**src/rtl/disp_conf_writer.sv**
```systemverilog
// Packs zero-extended {disp, conf} words into wide beats and writes one frame over Avalon-MM.
// Optional stall statistics are built when DISP_CONF_WRITER_STATS_EN is defined.
//
// state | meaning
// IDLE  | waiting for frame_start
// FILL  | accepting input words into lanes
// WRITE | presenting one beat to the memory interface
// DONE  | one-cycle frame_done pulse
module disp_conf_writer #(
  parameter int          disp_bits      = 5,
  parameter int          frame_width    = 320,
  parameter int          frame_height   = 240,
  parameter int          words_per_beat = 4,
  parameter logic [31:0] base_addr      = 32'h0
) (
  input  logic                        clk,
  input  logic                        reset_n,
  input  logic                        frame_start,
  input  logic [disp_bits+7:0]        disp_conf_in,
  input  logic                        in_valid,
  output logic                        in_ready,
  output logic [31:0]                 avm_address,
  output logic                        avm_write,
  output logic [16*words_per_beat-1:0] avm_writedata,
  input  logic                        avm_waitrequest,
  output logic                        frame_done,
  output logic                        busy,
  output logic [31:0]                 stall_cycles
);

  localparam int          data_w    = 16 * words_per_beat;
  localparam int          num_beats = frame_width * frame_height / words_per_beat;
  localparam int          lane_w    = $clog2(words_per_beat);
  localparam int          beat_w    = $clog2(num_beats + 1);
  localparam logic [31:0] addr_step = 32'(2 * words_per_beat);

  typedef enum logic [1:0] {IDLE, FILL, WRITE, DONE} state_t;

  state_t              state, state_next;
  logic [lane_w-1:0]   lane_cnt;
  logic [beat_w-1:0]   beat_cnt;
  logic [31:0]         addr_q;
  logic [data_w-1:0]   data_q;
  logic                xfer, beat_ack, last_lane, last_beat, start_ok;

  assign start_ok  = (state == IDLE) && frame_start;
  assign xfer      = (state == FILL) && in_valid;
  assign beat_ack  = (state == WRITE) && !avm_waitrequest;
  assign last_lane = (lane_cnt == lane_w'(words_per_beat - 1));
  assign last_beat = (beat_cnt == beat_w'(num_beats - 1));

  always_ff @(posedge clk or negedge reset_n) begin
    if (!reset_n) state <= IDLE;
    else          state <= state_next;
  end

  always_comb begin
    state_next = state;
    case (state)
      IDLE:    if (frame_start) state_next = FILL;
      FILL:    if (xfer && last_lane) state_next = WRITE;
      WRITE:   if (!avm_waitrequest) state_next = last_beat ? DONE : FILL;
      DONE:    state_next = IDLE;
      default: state_next = IDLE;
    endcase
  end

  // Lane counter wraps naturally because words_per_beat is a power of two.
  always_ff @(posedge clk or negedge reset_n) begin
    if (!reset_n) begin
      lane_cnt <= '0;
      beat_cnt <= '0;
      addr_q   <= base_addr;
      data_q   <= '0;
    end else begin
      if (start_ok) begin
        addr_q   <= base_addr;
        lane_cnt <= '0;
        beat_cnt <= '0;
      end
      if (xfer) begin
        data_q[int'(lane_cnt)*16 +: 16] <= 16'(disp_conf_in);
        lane_cnt <= lane_cnt + lane_w'(1);
      end
      if (beat_ack) begin
        addr_q   <= addr_q + addr_step;
        beat_cnt <= beat_cnt + beat_w'(1);
      end
    end
  end

  assign in_ready      = (state == FILL);
  assign avm_write     = (state == WRITE);
  assign frame_done    = (state == DONE);
  assign busy          = (state != IDLE);
  assign avm_address   = addr_q;
  assign avm_writedata = data_q;

`ifdef DISP_CONF_WRITER_STATS_EN
  logic [31:0] stall_q;

  always_ff @(posedge clk or negedge reset_n) begin
    if (!reset_n)                                   stall_q <= '0;
    else if (start_ok)                              stall_q <= '0;
    else if (avm_write && avm_waitrequest && stall_q != 32'hFFFF_FFFF)
                                                    stall_q <= stall_q + 32'd1;
  end

  assign stall_cycles = stall_q;
`else
  assign stall_cycles = 32'd0;
`endif

endmodule

```
**config.mk**
```make
export PLATFORM = ihp-sg13g2
export DESIGN_NAME = disp_conf_writer
export DESIGN_NICKNAME = d
export VERILOG_FILES = /design/src/rtl/disp_conf_writer.sv
export SDC_FILE = /design/constraint.sdc
export NUM_CORES = 1
export LEC_CHECK = 0
export BUFFER_PORTS_ARGS = -buffer_cell sg13g2_buf_2
export CAP_MARGIN = 10
export CORE_ASPECT_RATIO = 2
export CORE_UTILIZATION = 48
export DETAILED_ROUTE_END_ITERATION = 6
export GPL_TIMING_DRIVEN = 0
export PLACE_DENSITY = 0.89
export SLEW_MARGIN = 20
export SYNTH_ARGS = -nofsm -noshare
export SYNTH_HDL_FRONTEND = slang
export SYNTH_SLANG_ARGS = --single-unit
```
**constraint.sdc**
```tcl
create_clock -name clk -period 1.3 [get_ports clk]
set_input_delay 0.13 -clock clk [delete_from_list [all_inputs] [get_ports clk]]
set_output_delay 0.13 -clock clk [all_outputs]
set_load 0.005 [all_outputs]
```
==> results of run 1 <==
-- cells in the final DEF, fill, tap and decap left out, drive strengths merged --
cell / count
and3: 4
or3: 1
dfrbpq: 100
a21o: 12
nand2b: 7
nand4: 15
nor4: 9
nand2: 28
nand3b: 2
xnor2: 3
or4: 2
nor3: 5
nand3: 29
nor2b: 3
o21ai: 51
nor2: 9
a21oi: 27
and4: 5
a22oi: 3
inv: 24
buf: 278
or2: 1
mux2: 54
tielo: 47
and2: 14
-- power by group --
part           internal [mW]  switching [mW]  total (mW)
Sequential              5.45           0.396        5.85
Clock                   1.87           0.933        2.80
Combinational           1.30           0.975        2.27
Total                   8.62            2.30        10.9
-- worst paths after layout --
| kind | cells past startpoint | to | startpoint |
|---|---|---|---|
| setup / recovery | 6 | avm_address[30]$_DFFE_PN0P_ | avm_address[18]$_DFFE_PN0P_ |
| hold / removal | 2 | avm_writedata[37]$_DFFE_PN0P_ | disp_conf_in[5] |
| setup reg to reg | 6 | avm_address[30]$_DFFE_PN0P_ | avm_address[18]$_DFFE_PN0P_ |
| hold reg to reg | 1 | avm_address[19]$_DFFE_PN0P_ | avm_address[19]$_DFFE_PN0P_ |
| max in group asynchronous | 5 | avm_writedata[56]$_DFFE_PN0P_ | reset_n |
| min in group asynchronous | 3 | avm_writedata[58]$_DFFE_PN0P_ | reset_n |
-- synth_stat cells, drive strengths merged --
master | number | share of area, %
nand4 | 15 | 1.9
buf | 78 | 6.7
nand3 | 29 | 3.0
nand2 | 28 | 2.3
nand3b | 2 | 0.29
or3 | 1 | 0.15
or4 | 2 | 0.33
and2 | 14 | 1.5
or2 | 1 | 0.10
tielo | 1 | 0.083
and4 | 5 | 0.83
dfrbpq | 100 | 56
mux2 | 54 | 11
nor2b | 3 | 0.31
xnor2 | 3 | 0.50
nor2 | 9 | 0.75
a21o | 12 | 1.7
and3 | 4 | 0.58
nor4 | 9 | 1.2
a22oi | 3 | 0.37
inv | 12 | 0.75
nor3 | 5 | 0.60
nand2b | 7 | 0.73
a21oi | 27 | 2.8
o21ai | 51 | 5.3
-- layout make-up --
cell class                 count  area share (%)
inverter                      12           0.552
multi-input combinational    284            28.1
clock inverter                12           0.552
sequential                   100            41.7
tie                           47            2.89
clock buffer                  17            6.34
timing repair buffer         193            15.4
buffer                        68            4.54
-- kinds of logic after synthesis --
| kind of cell | count (synthesis) | share of synthesized area (%) |
|---|---|---|
| buffers and inverters | 90 | 7.49 |
| flip-flops | 100 | 56.0 |
| AO/OA/AOI/OAI | 93 | 10.2 |
| other | 1 | 0.0829 |
| AND/OR/NAND/NOR | 134 | 14.6 |
| multiplexers | 54 | 11.2 |
| XOR/XNOR | 3 | 0.498 |
-- worst register-to-register path, delay by kind of cell (launching register included) --
kind                   cells  stage delay (ns)
flip-flops                 1             0.22
multiplexers               1             0.18
AND/OR/NAND/NOR            4             0.66
buffers and inverters      1             0.16
-- per-stage QoR --
stage	hold WS (ns)	setup slack (ns)	utilization [%]	cell area (sq um)
6_report	0.0520	-0.0471	65.8	11800
5_1_grt	0.0343	-0.0568	65.8	11800
4_1_cts	0.0343	-0.00423	64.4	11600
3_5_place_dp	0.301	-0.476	57.2	10300
3_3_place_gp	0.284	-0.271	55.7	10000
2_1_floorplan	0.227	0.00292	-	9080
-- per-layer routing --
metal	track usage (%)	wire length, um
Metal3	14.0	9350
Metal2	27.6	11000
Metal5	0	25
Metal4	0.974	2330
-- registers in the layout (all words and copies together) (netlist names) --
register and cells:
avm_writedata 52, avm_address 29, state 2, lane_cnt 2, beat_cnt 15
-- repair_timing --
| action | in CTS | in global routing |
|---|---|---|
| endpoints found under the setup margin | 79 | 67 |
| gates resized for setup | 60 | 33 |
| setup buffers | 40 | 18 |
| gates cloned | 0 | 0 |
| pin swaps | 21 | 18 |
==> results_tabular.tex, run 1 <==
\begin{tabular}{lr}
\hline
Metric & Value \\
\hline
\multicolumn{2}{l}{\textbf{Clocking}} \\
TritonCTS Buffers & 17 \\
Root buffer cell & sg13g2\_buf\_8 \\
Clock tree sinks & 100 \\
Post-cts hold buffer count & 0 \\
Number of buffers on the longest clock path & 2 \\
Clock slew at reported path FFs & 0.03 ns \\
Worst skew pair latency & 0.30 ns \\
CTS tree & built \\
Clock H-tree levels & 4 \\
\multicolumn{2}{l}{\textbf{Worst setup path}} \\
Top cell family by delay on the critical path & simple AND/OR/NAND/NOR gates \\
Required time of the critical path & 1.47 ns \\
Slowest-stage cell, CP & sg13g2\_dfrbpq\_2 \\
Highest cell delay on the worst timing path & 0.22 ns \\
Critical path buffer and inverter count & 1 \\
Sort of element at the start of the critical path & register \\
Largest fanout on the critical path & 7 \\
Nature of the critical path endpoint & register \\
Data arrival time of the critical path & 1.52 ns \\
Slack of the worst reg-to-reg path & -0.05 ns \\
Kind of critical path & reg2reg \\
Cell chain of the critical path & nand3\_1 > nor4\_2 > buf\_2 > and3\_1 > nand4\_1 > mux2\_1 \\
\multicolumn{2}{l}{\textbf{Run status}} \\
Result of the run & finished, violations left \\
Failing checks & fanout limit, setup timing \\
\multicolumn{2}{l}{\textbf{Floorplan}} \\
Height of the chip & 226 um \\
Effective utilization at floorplan & 48.7\% \\
Die width & 130 um \\
Floorplan Core Area & 18000 sq um \\
Number of top-level pins & 150 \\
Row Count & 50 \\
Die footprint & 29500 sq um \\
Tapcell count & 0 \\
\multicolumn{2}{l}{\textbf{Power}} \\
Power Density & 924 nW/um\^{}2 \\
Maximum VDD drop & 0.0101 V \\
LEAKAGE & 492 nW \\
Final Power & 10.9 mW \\
\multicolumn{2}{l}{\textbf{GRT}} \\
Global Route Usage Sum & 10.2\% \\
Pin count of the biggest net entering global routing & 17 \\
First-pass GRT wire length & 33100 um \\
Antenna violations before repair & 0 \\
Gr ovfl total & 0 \\
Via count of the first global-routing pass & 4465 \\
\multicolumn{2}{l}{\textbf{Cells and area}} \\
\# nets final & 741 \\
Layout overhead on the synthesized area & 35.1\% \\
Multi-input gate area & 3320 sq um \\
Non-filler cells, final & 733 \\
Filler Cell Count & 760 \\
FF+latch area & 4930 sq um \\
Proportion of layout cells with a drive suffix above 1 & 26.7\% \\
Total inserted antenna cells & 0 \\
\multicolumn{2}{l}{\textbf{Timing}} \\
Final hold viol count & 0 \\
Final-report max-slew violation count & 0 \\
Pins over their fanout limit & 1 \\
Setup WS post-layout & -0.0471 ns \\
Unrepaired setup endpoints after global routing & true \\
Shortest period the worst path allows & 1.35 ns \\
Final critical-path share of the clock period & 104\% \\
Slew Limit Headroom & 89.9\% \\
Final setup violation count & 6 \\
Final setup TNS & -0.127 ns \\
Slew @ Worst Pin & 0.254 ns \\
Max Clock Skew & 0.00592 ns \\
Timing-limited maximum frequency & 742 MHz \\
\multicolumn{2}{l}{\textbf{Detailed routing}} \\
Via Count & 4695 \\
Number of DRC markers in iteration 0 & 504 \\
Post-DRT Antenna Nets & 0 \\
Total Wirelength & 22700 um \\
Avg Vias per Cell & 6.41 \\
Average detailed-routed wire length per instance & 31.0 um \\
Total iterations of the first detailed-routing run & 5 \\
DRC Markers & 0 \\
\multicolumn{2}{l}{\textbf{Placed design}} \\
Routability cong. & 0.569 \\
Port Buffer Count & 102 \\
Total instance count after detailed placement & 660 \\
Half-perimeter wire length after placement & 15700 um \\
\multicolumn{2}{l}{\textbf{Logic synthesis}} \\
Number of warnings printed during yosys synthesis & 1 \\
Number of different library cells in the post-synthesis netlist & 29 \\
Flops \& latches, synth & 100 \\
Sequential-to-total area share from yosys stat & 56.0\% \\
Mean post-synth cell area & 18.4 sq um \\
Gate count after technology mapping & 475 \\
Post-Synthesis Cell Area & 8750 sq um \\
\multicolumn{2}{l}{\textbf{Worst hold path}} \\
Class of the most critical hold timing path & in2reg \\
\multicolumn{2}{l}{\textbf{Job}} \\
Number of max-cap violations & 0 \\
\hline
\end{tabular}
Power figures use the tool's default switching activity.
==> inputs of run 2 (changes only) <==
Settings changed: CORE_ASPECT_RATIO 2 to not set, SETUP_SLACK_MARGIN set to 0.2.
==> run 2 against run 1 <==
  * The flow still finishes with violations (fanout limit, setup timing)
  * Global-route usage up 0.84 points
  * First-iteration DRC count down 32%
  * Clock skew rose by 0.0014 ns
  * Cell count rose by 7.4%
  * Critical path type unchanged
  * Combinational power up 46%
  * Fmax shrank 4.6%
  * Via count rose by 6.3%
  * Count of clock-buffer cells in the layout is 3 higher
  * Highest routed layer unchanged
  * Hold slack worse by 0.042 ns
  * Sequential power is essentially flat
  * Largest cell class unchanged
==> results_tabular.tex, run 2 (synthesis results as in run 1) <==
\begin{tabular}{lr}
\hline
Metric & Value \\
\hline
\multicolumn{2}{l}{\textbf{Timing}} \\
Pins over their fanout limit & 1 \\
Slew @ Worst Pin & 0.292 ns \\
Timing-limited maximum frequency & 708 MHz \\
Setup WS post-layout & -0.112 ns \\
Final setup TNS & -1.14 ns \\
Slew Limit Headroom & 88.4\% \\
Final hold viol count & 0 \\
Max Clock Skew & 0.00730 ns \\
Unrepaired setup endpoints after global routing & true \\
Final critical-path share of the clock period & 109\% \\
Final-report max-slew violation count & 0 \\
Final setup violation count & 26 \\
Shortest period the worst path allows & 1.41 ns \\
\multicolumn{2}{l}{\textbf{Run status}} \\
Result of the run & finished, violations left \\
Failing checks & fanout limit, setup timing \\
\multicolumn{2}{l}{\textbf{Power}} \\
Comb pwr share & 30.1\% \\
LEAKAGE & 437 nW \\
Clk pwr share & 16.7\% \\
Switching Share & 23.1\% \\
Fraction of power consumed by sequential logic & 53.2\% \\
NetSw & 2.53 mW \\
Internal power of the cells & 8.44 mW \\
Power Density & 828 nW/um\^{}2 \\
Maximum VDD drop & 0.0201 V \\
Final Power & 11.0 mW \\
\multicolumn{2}{l}{\textbf{Worst setup path}} \\
Reg2reg start & avm\_address[3]\$\_DFFE\_PN0P\_ \\
Sort of element at the start of the critical path & register \\
Data arrival time of the critical path & 1.64 ns \\
Critical path buffer and inverter count & 4 \\
Largest fanout on the critical path & 6 \\
Slowest-stage cell, CP & sg13g2\_dfrbpq\_2 \\
Critical path launch point & avm\_address[3]\$\_DFFE\_PN0P\_ \\
Nature of the critical path endpoint & register \\
Highest cell delay on the worst timing path & 0.21 ns \\
Top cell family by delay on the critical path & simple AND/OR/NAND/NOR gates \\
Cell chain of the critical path & buf\_8 > buf\_16 > and4\_2 > and3\_2 > buf\_8 > buf\_16 > nand4\_1 > a21o\_1 > a21o\_1 \\
Required time of the critical path & 1.53 ns \\
Kind of critical path & reg2reg \\
\multicolumn{2}{l}{\textbf{Clocking}} \\
Clock H-tree levels & 4 \\
CTS tree & built \\
Number of buffers on the longest clock path & 2 \\
Clock slew at reported path FFs & 0.04 ns \\
TritonCTS Buffers & 17 \\
Root buffer cell & sg13g2\_buf\_4 \\
Clock tree sinks & 100 \\
Worst skew pair latency & 0.34 ns \\
\multicolumn{2}{l}{\textbf{Cells and area}} \\
Proportion of layout cells with a drive suffix above 1 & 32.1\% \\
Most used cells in the layout excluding fill and tap cells & sg13g2\_buf\_2, sg13g2\_buf\_1, sg13g2\_dfrbpq\_1 \\
Number of flip-flops under the largest register name & 52 \\
\# nets final & 792 \\
Final design utilization & 74.5\% \\
Layout overhead on the synthesized area & 51.4\% \\
Most common library cell in the layout ignoring fill and taps & sg13g2\_buf\_2 \\
Filler Cell Count & 609 \\
Total inserted antenna cells & 0 \\
\multicolumn{2}{l}{\textbf{Floorplan}} \\
Number of top-level pins & 150 \\
Die footprint & 28900 sq um \\
Floorplan Core Area & 17800 sq um \\
Tapcell count & 0 \\
Height of the chip & 170 um \\
Row Count & 35 \\
Effective utilization at floorplan & 49.2\% \\
Die width & 170 um \\
\multicolumn{2}{l}{\textbf{Worst hold path}} \\
Class of the most critical hold timing path & in2reg \\
Critical hold path startpoint & disp\_conf\_in[12] \\
\multicolumn{2}{l}{\textbf{Detailed routing}} \\
Avg Vias per Cell & 6.34 \\
DRC Markers & 0 \\
Post-DRT Antenna Nets & 0 \\
Total Wirelength & 26300 um \\
Number of DRC markers in iteration 0 & 342 \\
Average detailed-routed wire length per instance & 33.5 um \\
Total iterations of the first detailed-routing run & 4 \\
Via Count & 4990 \\
\multicolumn{2}{l}{\textbf{Placed design}} \\
Routability cong. & 0.583 \\
Half-perimeter wire length after placement & 15300 um \\
Port Buffer Count & 102 \\
\multicolumn{2}{l}{\textbf{GRT}} \\
Metal4 Track Usage GR & 0.773\% \\
Antenna violations before repair & 0 \\
Global-route track usage on Metal2 & 28.6\% \\
Global Route Usage Sum & 11.0\% \\
Gr ovfl total & 0 \\
GR Metal3 Demand/Resource & 16.1\% \\
Layer carrying the most global-route usage & Metal2 \\
Pin count of the biggest net entering global routing & 17 \\
Via count of the first global-routing pass & 4668 \\
First-pass GRT wire length & 35500 um \\
\multicolumn{2}{l}{\textbf{Job}} \\
Number of max-cap violations & 0 \\
\hline
\end{tabular}
[run 2: final timing paths]
| check | end | slack, ns | cells after the start |
|---|---|---|---|
| setup / recovery | avm_address[26]$_DFFE_PN0P_ | -0.11 | 9 |
| hold / removal | avm_writedata[28]$_DFFE_PN0P_ | 0.01 | 2 |
| setup reg to reg | avm_address[26]$_DFFE_PN0P_ | -0.11 | 9 |
| hold reg to reg | avm_writedata[36]$_DFFE_PN0P_ | 0.32 | 1 |
| max in group asynchronous | avm_writedata[24]$_DFFE_PN0P_ | 0.46 | 5 |
| min in group asynchronous | beat_cnt[4]$_DFFE_PN0P_ | 0.29 | 3 |
[run 2: area by class of cell]
type | count | area (sq um) | share of cell area (%)
Inverter | 12 | 70.8 | 0.534
Multi-Input combinational cell | 284 | 3390 | 25.6
Tie cell | 47 | 341 | 2.57
Clock inverter | 12 | 65.3 | 0.493
Sequential cell | 100 | 4920 | 37.1
Clock buffer | 20 | 414 | 3.12
Buffer | 78 | 1020 | 7.71
Timing Repair Buffer | 234 | 3030 | 22.9
[run 2: worst reg2reg max path: cells and delay by family, from the launching register on]
kind / cells / stage delay [ns]
AO/OA/AOI/OAI: 2 / 0.27
buffers and inverters: 4 / 0.31
flip-flops: 1 / 0.21
AND/OR/NAND/NOR: 3 / 0.52
[run 2: repair_timing]
item,4_1_cts,5_1_grt
hold buffers,9,2
pin swaps,55,24
hold endpoints to repair,17,2
setup buffers,56,27
gates resized for setup,151,54
endpoints found under the setup margin,99,95
[run 2: per-layer routing]
metal / routed length, um / share of wire, % / vias to the layer above
Metal5: 3 / 0.011 / -
Metal4: 2090 / 7.9 / 4
Metal3: 10700 / 41 / 316
Metal2: 13600 / 52 / 2387
Metal1: - / - / 2283
[run 2: per-stage QoR]
stage,hold slack (ns),setup slack [ns],cells,cell area (sq um)
floorplan,0.227,0.0325,521,9200
CTS,0.000156,-0.00718,758,12600
finish,0.0104,-0.112,787,13300
global route,0.00175,-0.158,787,13300
global placement,0.284,-0.282,623,10100
detailed placement,0.300,-0.392,661,10400
[run 2: power by group through the flow]
| stage | Sequential (mW) | Combinational (mW) | Clock (mW) |
|---|---|---|---|
| 5_1_grt | 5.89 | 3.50 | 1.95 |
| 3_3_place_gp | 5.78 | 2.11 | 0 |
| 6_report | 5.83 | 3.31 | 1.84 |
| 2_1_floorplan | 5.76 | 1.13 | 0 |
| 4_1_cts | 5.79 | 2.94 | 1.81 |
| 3_5_place_dp | 5.81 | 2.22 | 0 |
==> inputs of run 3 (changes only) <==
Settings changed: BUFFER_PORTS_ARGS -buffer_cell sg13g2_buf_2 to not set, CORE_UTILIZATION 48 to 56, DONT_BUFFER_PORTS set to 1, PLACE_DENSITY 0.89 to 0.87.
==> run 3 against run 2 <==
  * The run ends with hold timing, fanout limit, setup timing unresolved
  * Sequential share of layout area increased by 2.4 points
  * Worst setup slack worse by 0.013 ns
  * Highest routed layer unchanged
  * Largest cell class unchanged
  * Via count fell by 5.2%
  * Non-clock buffer count down 113
  * Critical path type unchanged
  * Flip-flop and latch count unchanged
==> results_tabular.tex, run 3 (synthesis results as in run 1) <==
\begin{tabular}{lr}
\hline
Metric & Value \\
\hline
\multicolumn{2}{l}{\textbf{Worst setup path}} \\
Nature of the critical path endpoint & register \\
Reg2Reg Capture Point & avm\_address[19]\$\_DFFE\_PN0P\_ \\
Required time of the critical path & 1.52 ns \\
Reg2reg start & avm\_address[3]\$\_DFFE\_PN0P\_ \\
Kind of critical path & reg2reg \\
Slack of the worst reg-to-reg path & -0.12 ns \\
Data arrival time of the critical path & 1.64 ns \\
Largest fanout on the critical path & 4 \\
Sort of element at the start of the critical path & register \\
Number of cells on the worst reg-to-reg path & 9 \\
\multicolumn{2}{l}{\textbf{Placed design}} \\
Total instance count after detailed placement & 541 \\
Standard cell area after detailed placement & 9340 sq um \\
Half-perimeter wire length after placement & 13500 um \\
Pre-CTS setup slack & -0.401 ns \\
Port Buffer Count & 0 \\
Routability cong. & 0.574 \\
\multicolumn{2}{l}{\textbf{Detailed routing}} \\
Wire length on Metal4 & 2900 um \\
Number of DRC markers in iteration 0 & 412 \\
Avg Vias per Cell & 7.02 \\
Average detailed-routed wire length per instance & 38.9 um \\
Post-DRT Antenna Nets & 0 \\
Via Count & 4733 \\
Total iterations of the first detailed-routing run & 4 \\
DRC Markers & 0 \\
Total routed wire length on the Metal2 layer & 13200 um \\
Total Wirelength & 26200 um \\
Metal3 wirelength from detailed routing & 10100 um \\
\multicolumn{2}{l}{\textbf{Timing}} \\
Slew @ Worst Pin & 0.217 ns \\
Final critical-path share of the clock period & 110\% \\
Worst hold slack & -0.113 ns \\
Pins over their fanout limit & 1 \\
Final setup violation count & 22 \\
Setup WS post-layout & -0.125 ns \\
Timing-limited maximum frequency & 702 MHz \\
Max Clock Skew & 0.00994 ns \\
Unrepaired setup endpoints after global routing & true \\
Slew Limit Headroom & 91.3\% \\
Final hold viol count & 100 \\
Shortest period the worst path allows & 1.42 ns \\
Final-report max-slew violation count & 0 \\
\multicolumn{2}{l}{\textbf{Floorplan}} \\
Tapcell count & 0 \\
Die footprint & 25600 sq um \\
Number of top-level pins & 150 \\
Die width & 160 um \\
Effective utilization at floorplan & 58.2\% \\
Floorplan Core Area & 15000 sq um \\
Row Count & 32 \\
Height of the chip & 160 um \\
\multicolumn{2}{l}{\textbf{Clocking}} \\
Worst skew pair latency & 0.35 ns \\
CTS tree & built \\
TritonCTS Buffers & 17 \\
Clock tree sinks & 100 \\
Clock H-tree levels & 4 \\
Post-cts hold buffer count & 15 \\
Clock slew at reported path FFs & 0.04 ns \\
Number of buffers on the longest clock path & 2 \\
Root buffer cell & sg13g2\_buf\_4 \\
\multicolumn{2}{l}{\textbf{Cells and area}} \\
Non-filler cells, final & 674 \\
\# nets final & 679 \\
Filler Cell Count & 402 \\
Total inserted antenna cells & 0 \\
Most used cells in the layout excluding fill and tap cells & sg13g2\_buf\_1, sg13g2\_dfrbpq\_1, sg13g2\_mux2\_1 \\
Layout overhead on the synthesized area & 42.5\% \\
Fin area & 12500 sq um \\
Proportion of layout cells with a drive suffix above 1 & 24.0\% \\
Most common library cell in the layout ignoring fill and taps & sg13g2\_buf\_1 \\
Number of flip-flops under the largest register name & 52 \\
\multicolumn{2}{l}{\textbf{Worst hold path}} \\
Class of the most critical hold timing path & in2async \\
\multicolumn{2}{l}{\textbf{GRT}} \\
Global Route Usage Sum & 12.1\% \\
Via count of the first global-routing pass & 4264 \\
Pin count of the biggest net entering global routing & 101 \\
Gr ovfl total & 0 \\
Antenna violations before repair & 0 \\
First-pass GRT wire length & 34500 um \\
\multicolumn{2}{l}{\textbf{Power}} \\
Power Density & 853 nW/um\^{}2 \\
LEAKAGE & 313 nW \\
Maximum VDD drop & 0.0230 V \\
\multicolumn{2}{l}{\textbf{Job}} \\
Number of max-cap violations & 0 \\
\multicolumn{2}{l}{\textbf{Run status}} \\
Failing checks & hold timing, fanout limit, setup timing \\
Result of the run & finished, violations left \\
\hline
\end{tabular}
-- run 3: final cells by class --
class / count / area [sq um] / share of cell area, %
Multi-Input combinational cell: 284 / 3400 / 27.3
Sequential cell: 100 / 4930 / 39.6
Timing Repair Buffer: 121 / 2140 / 17.1
Buffer: 78 / 1110 / 8.92
Clock buffer: 20 / 414 / 3.32
Inverter: 12 / 67.1 / 0.538
Clock inverter: 12 / 65.3 / 0.524
Tie cell: 47 / 341 / 2.74
-- run 3: what timing repair did --
action	in CTS	in global routing
gates cloned	0	0
setup buffers	58	28
endpoints found under the setup margin	99	100
endpoints found under the hold margin	138	60
pin swaps	50	41
gates resized for setup	157	65
-- run 3: routing by layer --
metal	GRT usage, %	share of wire, %	up-vias
Metal5	0	0.13	-
Metal4	0.955	11	10
Metal3	17.2	38	403
Metal2	32.3	50	2269
Metal1	-	-	2051
-- run 3: worst max-delay path: stages, from the launching register on --
cell and delay, ns:
sg13g2_dfrbpq_2 0.21, sg13g2_buf_8 0.08, sg13g2_buf_16 0.06, sg13g2_nand4_1 0.18
sg13g2_nor4_2 0.23, sg13g2_buf_2 0.15, sg13g2_buf_2 0.08, sg13g2_nand4_1 0.13
sg13g2_nor2b_1 0.11, sg13g2_a21oi_1 0.06
-- run 3: worst max path at each step --
stage	endpoint	slack, ns	startpoint
floorplan	avm_address[31]$_DFFE_PN0P_	0.03	avm_address[10]$_DFFE_PN0P_
global placement	avm_address[31]$_DFFE_PN0P_	-0.22	avm_address[11]$_DFFE_PN0P_
detailed placement	beat_cnt[5]$_DFFE_PN0P_	-0.40	state[1]$_DFFE_PN0P_
CTS	avm_address[31]$_DFFE_PN0P_	-0.06	avm_address[10]$_DFFE_PN0P_
global route	avm_address[19]$_DFFE_PN0P_	-0.19	avm_address[3]$_DFFE_PN0P_
finish	avm_address[19]$_DFFE_PN0P_	-0.12	avm_address[3]$_DFFE_PN0P_
-- run 3: through the flow --
stage               total power [mW]  util [%]  setup TNS (ns)
CTS                             9.94      77.6          -0.238
detailed placement              7.38      62.1          -17.89
finish                          10.6      82.9           -1.00
global placement                7.26      61.2           -3.00
floorplan                       6.89         -               0
global route                    11.0      82.9           -2.56
-- run 3: power by group --
group / switching (mW) / internal (mW)
Combinational: 0.988 / 1.76
Sequential: 0.574 / 5.45
Clock: 0.881 / 0.985
Total: 2.44 / 8.19
